--- config.mk ---
export PLATFORM = ihp-sg13g2
export DESIGN_NAME = layer_out_collector
export DESIGN_NICKNAME = d
export VERILOG_FILES = /design/src/rtl/layer_out_collector.sv
export SDC_FILE = /design/constraint.sdc
export NUM_CORES = 1
export LEC_CHECK = 0
export BUFFER_PORTS_ARGS = -buffer_cell sg13g2_buf_2
export CELL_PAD_IN_SITES_DETAIL_PLACEMENT = 2
export CELL_PAD_IN_SITES_GLOBAL_PLACEMENT = 2
export CORE_MARGIN = 24
export CORE_UTILIZATION = 38
export DETAILED_ROUTE_END_ITERATION = 12
export PLACE_DENSITY = 0.95
export RECOVER_POWER = 25
export SYNTH_ARGS = -nofsm -noshare
export SYNTH_HDL_FRONTEND = slang
export SYNTH_SLANG_ARGS = --single-unit
--- constraint.sdc ---
create_clock -name clk -period 3.9 [get_ports clk]
set_clock_uncertainty 0.05 [all_clocks]
set_input_delay 0.39 -clock clk [delete_from_list [all_inputs] [get_ports clk]]
set_output_delay 0.39 -clock clk [all_outputs]
set_load 0.1 [all_outputs]
--- src/rtl/layer_out_collector.sv ---
// layer_out_collector
//   Tracks the node pipeline after a layer launch, snapshots the node outputs on the capture
//   edge, streams them out one word per valid/ready beat, and computes the arg-max class
//   index while the words go out.
module layer_out_collector #(
   parameter  int NUM_NODES = 8,
   parameter  int LATENCY   = 3,
   parameter  int DATA_W    = 16,
   localparam int IDX_W     = $clog2(NUM_NODES)
) (
   input  logic                    clk,
   input  logic                    reset,
   input  logic                    start,
   input  logic [32*NUM_NODES-1:0] n_bus,
   output logic                    out_valid,
   input  logic                    out_ready,
   output logic [DATA_W-1:0]       out_data,
   output logic [IDX_W-1:0]        out_idx,
   output logic                    out_last,
   output logic                    busy,
   output logic                    class_valid,
   output logic [IDX_W-1:0]        class_idx,
   output logic                    drop_err
);

   localparam int             LAT_W    = (LATENCY > 1) ? $clog2(LATENCY) : 1;
   localparam logic [LAT_W-1:0] LAT_INIT = LAT_W'(LATENCY - 1);
   localparam logic [IDX_W-1:0] LAST_IDX = IDX_W'(NUM_NODES - 1);

   typedef enum logic [1:0] {IDLE, WAIT, SEND} state_t;

   state_t             state;
   state_t             next_state;
   logic [LAT_W-1:0]   lat_cnt;
   logic [IDX_W-1:0]   idx;
   logic [DATA_W-1:0]  snap [NUM_NODES];
   logic [DATA_W-1:0]  max_val;
   logic [IDX_W-1:0]   max_idx;
   logic [DATA_W-1:0]  cur;
   logic               beat;
   logic               last_beat;
   logic               unused_bus;

   // Only the low DATA_W bits of each node word are streamed; the rest is deliberately ignored.
   assign unused_bus = ^n_bus;

   assign cur       = snap[idx];
   assign beat      = (state == SEND) && out_ready;
   assign last_beat = beat && (idx == LAST_IDX);

   // State register.
   // NOTE: sequential state uses non-blocking (<=) so every flop samples pre-edge values.
   always_ff @(posedge clk or negedge reset) begin
      if (!reset) state <= IDLE;
      else        state <= next_state;
   end

   // Next-state logic; a start on the final beat launches the next frame directly.
   // NOTE: next_state gets a default first so no path leaves it unassigned (no latch).
   always_comb begin
      next_state = state;
      case (state)
         IDLE:    if (start) next_state = WAIT;
         WAIT:    if (lat_cnt == '0) next_state = SEND;
         SEND:    if (last_beat) next_state = start ? WAIT : IDLE;
         default: next_state = IDLE;
      endcase
   end

   // Stream outputs; gated so they read zero whenever no word is offered.
   always_comb begin
      out_valid = (state == SEND);
      busy      = (state != IDLE);
      out_data  = out_valid ? cur : '0;
      out_idx   = out_valid ? idx : '0;
      out_last  = out_valid && (idx == LAST_IDX);
   end

   // Datapath: latency count, snapshot, beat index, running arg-max, result and error flag.
   always_ff @(posedge clk or negedge reset) begin
      if (!reset) begin
         lat_cnt     <= '0;
         idx         <= '0;
         max_val     <= '0;
         max_idx     <= '0;
         class_idx   <= '0;
         class_valid <= 1'b0;
         drop_err    <= 1'b0;
         // NOTE: the snapshot is small and must read zero after reset, so it is reset explicitly.
         for (int k = 0; k < NUM_NODES; k++) snap[k] <= '0;
      end else begin
         class_valid <= 1'b0;
         case (state)
            IDLE: begin
               if (start) lat_cnt <= LAT_INIT;
            end
            WAIT: begin
               if (start) drop_err <= 1'b1;
               if (lat_cnt == '0) begin
                  for (int k = 0; k < NUM_NODES; k++) snap[k] <= n_bus[32*k +: DATA_W];
                  idx <= '0;
               end else begin
                  lat_cnt <= lat_cnt - 1'b1;
               end
            end
            SEND: begin
               if (start && !last_beat) drop_err <= 1'b1;
               if (beat) begin
                  // First word seeds the max; later words replace it only when strictly larger.
                  if (idx == '0 || cur > max_val) begin
                     max_val <= cur;
                     max_idx <= idx;
                  end
                  if (idx == LAST_IDX) begin
                     class_idx   <= (cur > max_val) ? idx : max_idx;
                     class_valid <= 1'b1;
                     idx         <= '0;
                     if (start) lat_cnt <= LAT_INIT;
                  end else begin
                     idx <= idx + 1'b1;
                  end
               end
            end
            default: ;
         endcase
      end
   end

endmodule

==> results of run 1 <==
[cells by family after synthesis]
group / after synthesis / share of synthesized area (%)
AOI/OAI and AO/OA: 57 / 4.20
xor gates and xnor gates: 11 / 1.12
buffers and inverters: 60 / 4.70
DFF: 159 / 54.7
muxes: 189 / 26.3
and+or+nand+nor: 141 / 9.00
[area by class of cell]
class / instances / area [sq um]
fill: 2183 / 19400
sequential: 159 / 7790
multi-input combinational: 398 / 5790
timing repair buffer: 231 / 1970
clock buffer: 49 / 1500
inverter: 22 / 120
clock inverter: 1 / 5.44
[synthesized netlist by cell type (all sizes together) (8+ instances only)]
cell    instances
nand2b         16
nor2           39
dfrbpq        159
or2            12
nand2          19
o21ai          21
mux4           16
mux2          173
a21o            9
nand3          10
xnor2           8
inv            22
and2           12
a21oi          15
nor3           11
buf            38
[power by group through the flow]
stage	registers [uW]	logic, uW	clock network, uW
after floorplan	3500	2160	0
after global placement	3610	2510	0
after global routing	3720	2850	1860
after detailed placement	3650	2610	0
after CTS	3660	2680	1790
final	3650	2660	1780
[critical path: cells and delay by family, from the launching register on]
| family | cells | cell delay [ns] |
|---|---|---|
| muxes | 2 | 0.39 |
| DFF | 1 | 0.30 |
| and+or+nand+nor | 4 | 0.49 |
| AOI/OAI and AO/OA | 3 | 0.69 |
| xor gates and xnor gates | 1 | 0.18 |
| buffers and inverters | 4 | 0.86 |
[sequential cells by signal, indices dropped and copies added (netlist names)]
register,cells
snap,128
max_val,16
class_idx,3
idx,3
max_idx,3
lat_cnt,2
state,2
class_valid,1
drop_err,1
[routing by layer]
metal / GRT usage [%] / up-vias / routed length (microns)
Metal1: - / 2830 / -
Metal2: 20.8 / 2814 / 20000
Metal3: 12.7 / 112 / 15700
Metal4: 0.156 / 0 / 1030
Metal5: 0 / - / 0
[worst max-delay path by stage]
stage,endpoint,cells after the start
2_1_floorplan,out_data[3],7
3_3_place_gp,max_val[13],13
3_5_place_dp,max_val[11],13
4_1_cts,max_val[11],12
5_1_grt,max_val[11],12
6_report,max_val[11],14
[per-stage QoR]
step | area [sq um] | cells | setup WS [ns]
2_1_floorplan | 14300 | 617 | 1.76
3_3_place_gp | 15700 | 810 | 0.943
3_5_place_dp | 15700 | 810 | 0.847
4_1_cts | 17200 | 860 | 0.795
5_1_grt | 17200 | 860 | 0.602
6_report | 17200 | 860 | 0.794
==> metrics.csv, run 1 <==
stage,metric,value,unit
outcome,outcome,"finished, violations left",
outcome,failing checks,fanout limit,
pwr,cell-internal power,5820,uW
route,Final ANT Viol Nets,0,
yosys,Synth area leaders,"dfrbpq_1 (55%), mux2_1 (22%), mux4_1 (4.3%), nor2_1 (2.0%), o21ai_1 (1.3%)",
pwr,clock network fraction of total power,22.0,%
route,DR vias/cell,6.69,
cts,CTS tree,built,
place,dpl hpwl,27800,microns
job,max_cap viols,0,
pwr,Net Sw Power,2270,uW
yosys,post-synthesis sequential area ratio,54.7,%
cells_and_area,"most common cell after layout, fill and taps aside",mux2_1,
cells_and_area,final core utilization,47.0,%
cts,postcts setup bufs,0,
cts,Longest Clk Path Bufs,3,
floorplanning,Die Span X,242,microns
yosys,Yosys reg bits,159,
cts,# clock sinks,159,
cts,Inserted Clock Buffers,49,
place,number of port buffers,158,
yosys,Synth Cell Area,14300,sq um
yosys,"Warnings, synthesis",1,
cts,Hold Buf Count CTS,0,
cts,"CTS clk-pin slew, worst paths",0.03,ns
yosys,Synth Flop Type,dfrbpq_1,
global_route,global-route usage over all layers,8.20,%
timing,Fin Hold WS,0.141,ns
cts,# resized after CTS,0,
pwr,Comb pwr share,32.9,%
worst_setup_path,CP max-delay cell,a221oi_1,
cts,CTS root buffer,buf_8,
floorplanning,Initial Util,39.0,%
worst_setup_path,Worst path max stage delay,0.39,ns
worst_setup_path,Crit. Startpoint,idx[2],
worst_setup_path,Worst Reg-to-Reg Cells,14,
yosys,largest area contributor in the netlist,dfrbpq_1,
timing,"Slew Viols, Final",0,
route,DR iter-0 viols,285,
min_path,worst hold endpoint,snap[34],
route,DR WL/cell,42.7,microns
route,WL final,36700,microns
worst_setup_path,Critical Path RT,4.10,ns
yosys,gate count after technology mapping,617,
timing,highest clock rate,322,MHz
route,drt pass-1 iters,4,
cells_and_area,diode count,0,
worst_setup_path,Startpoint Class,flop,
yosys,library cells used by synthesis,34,
pwr,Total Power,8100,uW
timing,TNS Setup,0,ns
min_path,Hold Crit Class,in2reg,
worst_setup_path,Worst R2R End,max_val[11],
floorplanning,Tap Cells,0,
worst_setup_path,FF-to-FF setup slack,0.79,ns
pwr,Leakage Power,1.33,uW
cells_and_area,synthesis-to-layout area growth,20.5,%
timing,max-fanout violation count,1,
global_route,vias in the first global route,6398,
cells_and_area,share of layout cells above drive strength 1,25.5,%
worst_setup_path,CP Cell Sequence,buf_2 > buf_1 > buf_1 > mux2_1 > o21ai_1 > a221oi_1 > xnor2_1 > nand2_1 > nor2_1 > nand3b_1 > and4_2 > a21oi_2 > buf_1 > mux2_1,
worst_setup_path,crit path kind,reg2reg,
yosys,Mean Syn Cell Area,23.1,sq um
place,routability cong.,0.549,
route,DRC Markers,0,
cells_and_area,Nets,1121,
worst_setup_path,R2R Path Start,idx[2],
floorplanning,boundary pin count,287,
worst_setup_path,"most used cell, CP",buf_1,
worst_setup_path,Crit Path Max Fanout,8,
timing,minimum clock period,3.11,ns
timing,hold violation count in the final report,0,
floorplanning,Std-Cell Rows,50,
pwr,Seq pwr share,45.1,%
timing,final setup fails,0,
global_route,first-pass GRT wire length,52600,microns
timing,final period utilization,79.6,%
timing,RSZ-0062 raised after global routing,no,
cells_and_area,most frequent cells in the layout,"mux2_1 (172), buf_2 (161), dfrbpq_1 (159), buf_1 (70), nor2_1 (39)",
worst_setup_path,critical path arrival,3.31,ns
pwr,maximum vdd drop,4.27,mV
worst_setup_path,crit end category,flop,
floorplanning,total core area,36600,sq um
yosys,Synth Net Count,877,
pwr,switching part of the total,28.0,%
pwr,Cell Pwr Density,471,nW/um^2
global_route,number of antenna violations at the first check in global routing,0,
cts,worst skew pair latency,0.38,ns
floorplanning,die height,242,microns
timing,Max transition margin,70.7,%
timing,pin slew with the least headroom to its limit,0.735,ns
global_route,total grt overflow,0,
min_path,hold path start,n_bus[162],
yosys,Synth top area share,54.7,%
route,vias,5756,
floorplanning,die area,58400,sq um
cts,H-tree levels,5,
global_route,largest net degree at the start of global routing,17,
min_path,WHS Path Cells,3,
No activity file was read; power rests on OpenSTA's default activity.
==> inputs of run 2 (changes only) <==
CORE_UTILIZATION = 32   (was 38)
PLACE_DENSITY = 0.87   (was 0.95)
clock period = 2.5 ns   (was 3.9 ns; I/O delays follow)
==> metrics.csv, run 2 (synthesis results as in run 1) <==
stage,metric,value,unit,change
outcome,outcome,"finished, violations left",,
outcome,failing checks,fanout limit,,
cts,worst skew pair latency,0.39,ns,about the same
cts,Inserted Clock Buffers,49,,unchanged
worst_setup_path,Crit. Startpoint,idx[1],,
worst_setup_path,crit end category,flop,,
worst_setup_path,FF-to-FF setup slack,0.05,ns,-0.74 ns
route,WL final,42600,microns,+16%
floorplanning,Tap Cells,0,,unchanged
cells_and_area,max reg flops,128,,unchanged
global_route,largest net degree at the start of global routing,17,,unchanged
cts,H-tree levels,5,,unchanged
cts,CTS root buffer,buf_8,,
place,dpl hpwl,28600,microns,+2.8%
global_route,global-route usage over all layers,8.29,%,+0.090 points
cells_and_area,"non-filler cells, final",970,,+13%
worst_setup_path,Crit Path Max Fanout,7,,-1
cells_and_area,Nets,1231,,+9.8%
timing,final setup fails,0,,unchanged
global_route,vias in the first global route,6894,,+7.8%
worst_setup_path,Worst R2R End,max_val[9],,
global_route,first-pass GRT wire length,59800,microns,+14%
timing,max-fanout violation count,1,,unchanged
route,DR iter-0 viols,377,,+32%
timing,TNS Setup,0,ns,unchanged
timing,minimum clock period,2.45,ns,-0.656 ns
route,DR vias/cell,6.48,,-3.3%
worst_setup_path,Startpoint Class,flop,,
route,vias,6281,,+9.1%
worst_setup_path,CP endpoint,max_val[9],,
cells_and_area,diode count,0,,unchanged
cts,CTS tree,built,,
timing,final period utilization,98.0,%,+18 points
route,DRC Markers,0,,unchanged
pwr,Total Power,13100,uW,+62%
global_route,number of antenna violations at the first check in global routing,0,,unchanged
route,Final ANT Viol Nets,0,,unchanged
min_path,Hold Crit Class,in2reg,,
worst_setup_path,Worst Reg-to-Reg Cells,12,,-2
cells_and_area,Filler cells,2665,,+22%
timing,hold violation count in the final report,0,,unchanged
floorplanning,die height,259,microns,+7.2%
cts,# clock sinks,159,,unchanged
cts,Longest Clk Path Bufs,3,,unchanged
cells_and_area,final core utilization,43.3,%,-3.7 points
place,routability cong.,0.518,,-5.7%
timing,highest clock rate,408,MHz,+27%
min_path,hold path start,n_bus[40],,
job,max_cap viols,0,,unchanged
cells_and_area,most frequent cells in the layout,"mux2_1 (172), buf_2 (167), dfrbpq_1 (157), dlygate4sd3_1 (87), buf_1 (75)",,
worst_setup_path,Critical Path RT,2.70,ns,-1.40 ns
timing,"Slew Viols, Final",0,,unchanged
worst_setup_path,R2R Path Start,idx[1],,
pwr,Leakage Power,1.71,uW,+28%
pwr,Cell Pwr Density,690,nW/um^2,+46%
floorplanning,Die Span X,259,microns,+7.2%
floorplanning,boundary pin count,287,,unchanged
floorplanning,Std-Cell Rows,55,,+10%
cells_and_area,"most common cell after layout, fill and taps aside",mux2_1,,
worst_setup_path,crit path kind,reg2reg,,
route,DR WL/cell,43.9,microns,+2.9%
cells_and_area,synthesis-to-layout area growth,33.0,%,
floorplanning,Initial Util,32.5,%,-6.4 points
place,number of port buffers,158,,unchanged
place,Placed Cells,827,,+2.1%
timing,pin slew with the least headroom to its limit,0.376,ns,-0.359 ns
cells_and_area,largest registers,"snap: 128 flops, max_val: 16 flops",,
cts,"CTS clk-pin slew, worst paths",0.03,ns,about the same
floorplanning,total core area,43800,sq um,+20%
worst_setup_path,critical path arrival,2.65,ns,-0.66 ns
global_route,total grt overflow,0,,unchanged
timing,Max transition margin,85.0,%,+14 points
pwr,maximum vdd drop,10.8,mV,+150%
cells_and_area,share of layout cells above drive strength 1,24.6,%,-0.83 points
route,drt pass-1 iters,4,,unchanged
floorplanning,die area,67100,sq um,+15%
cells_and_area,"Most flops, register",snap,,
## run 2: changes by cell type in the layout (fill, tap and decap cells not counted), sizes merged
cell,delta
buf,+23
dlygate4sd3,+87
## run 2: worst max-delay path, cell delays in order, from the launching register on
cell and delay, ns:
dfrbpq_2 0.23, buf_4 0.14, mux4_1 0.25, mux2_1 0.21, and2_1 0.12, nor3_2 0.08, nand4_1 0.22, nor4_2 0.27
nand3b_1 0.16, and4_2 0.16, a21oi_2 0.14, buf_8 0.13, mux2_1 0.16
## run 2: per-layer routing
layer | wire [microns] | track usage, % | part of all wire (%) | up-vias
Metal5 | 0 | 0 | 0 | -
Metal4 | 704 | 0.0327 | 1.7 | 0
Metal3 | 16700 | 11.7 | 39 | 89
Metal2 | 25200 | 22.6 | 59 | 3139
Metal1 | - | - | - | 3053
## run 2: worst min path at each step
stage                      to  depth (start not counted)
floorplan            snap[34]                          2
global placement     drop_err                          1
detailed placement   drop_err                          1
CTS                   snap[3]                          2
global route        snap[100]                          2
finish              snap[104]                          2
## run 2: power breakdown
| part | total [uW] | internal, uW | switching (uW) |
|---|---|---|---|
| clock | 2810 | 1900 | 907 |
| sequential | 5710 | 5160 | 553 |
| combinational | 4560 | 2260 | 2300 |
| total | 13100 | 9320 | 3760 |
## run 2: area by class of cell
class,count,area [sq um],area share [%]
Clock inverter,1,5.44,0.0287
Inverter,22,120,0.632
Sequential cell,159,7790,41.1
Timing Repair Buffer,341,3740,19.7
Multi-Input combinational cell,398,5790,30.6
Clock buffer,49,1500,7.94
## run 2: through the flow
stage | area [sq um] | hold WS, ns | worst slack [ns]
2_1_floorplan | 14300 | 0.230 | 0.407
3_3_place_gp | 15900 | 0.227 | -0.0395
3_5_place_dp | 15900 | 0.230 | -0.108
4_1_cts | 18700 | 0.000149 | 0.0140
5_1_grt | 18900 | 0.000919 | -0.0459
6_report | 18900 | 0.0205 | 0.0498
## run 2: what timing repair did
action                                  in CTS  in global routing
endpoints found under the hold margin       78                  9
setup buffers                                2                  4
hold buffers                                78                  9
gates cloned                                 0                  0
resized for setup                            5                  6
endpoints found under the setup margin      23                 21
pin swaps                                    0                  8
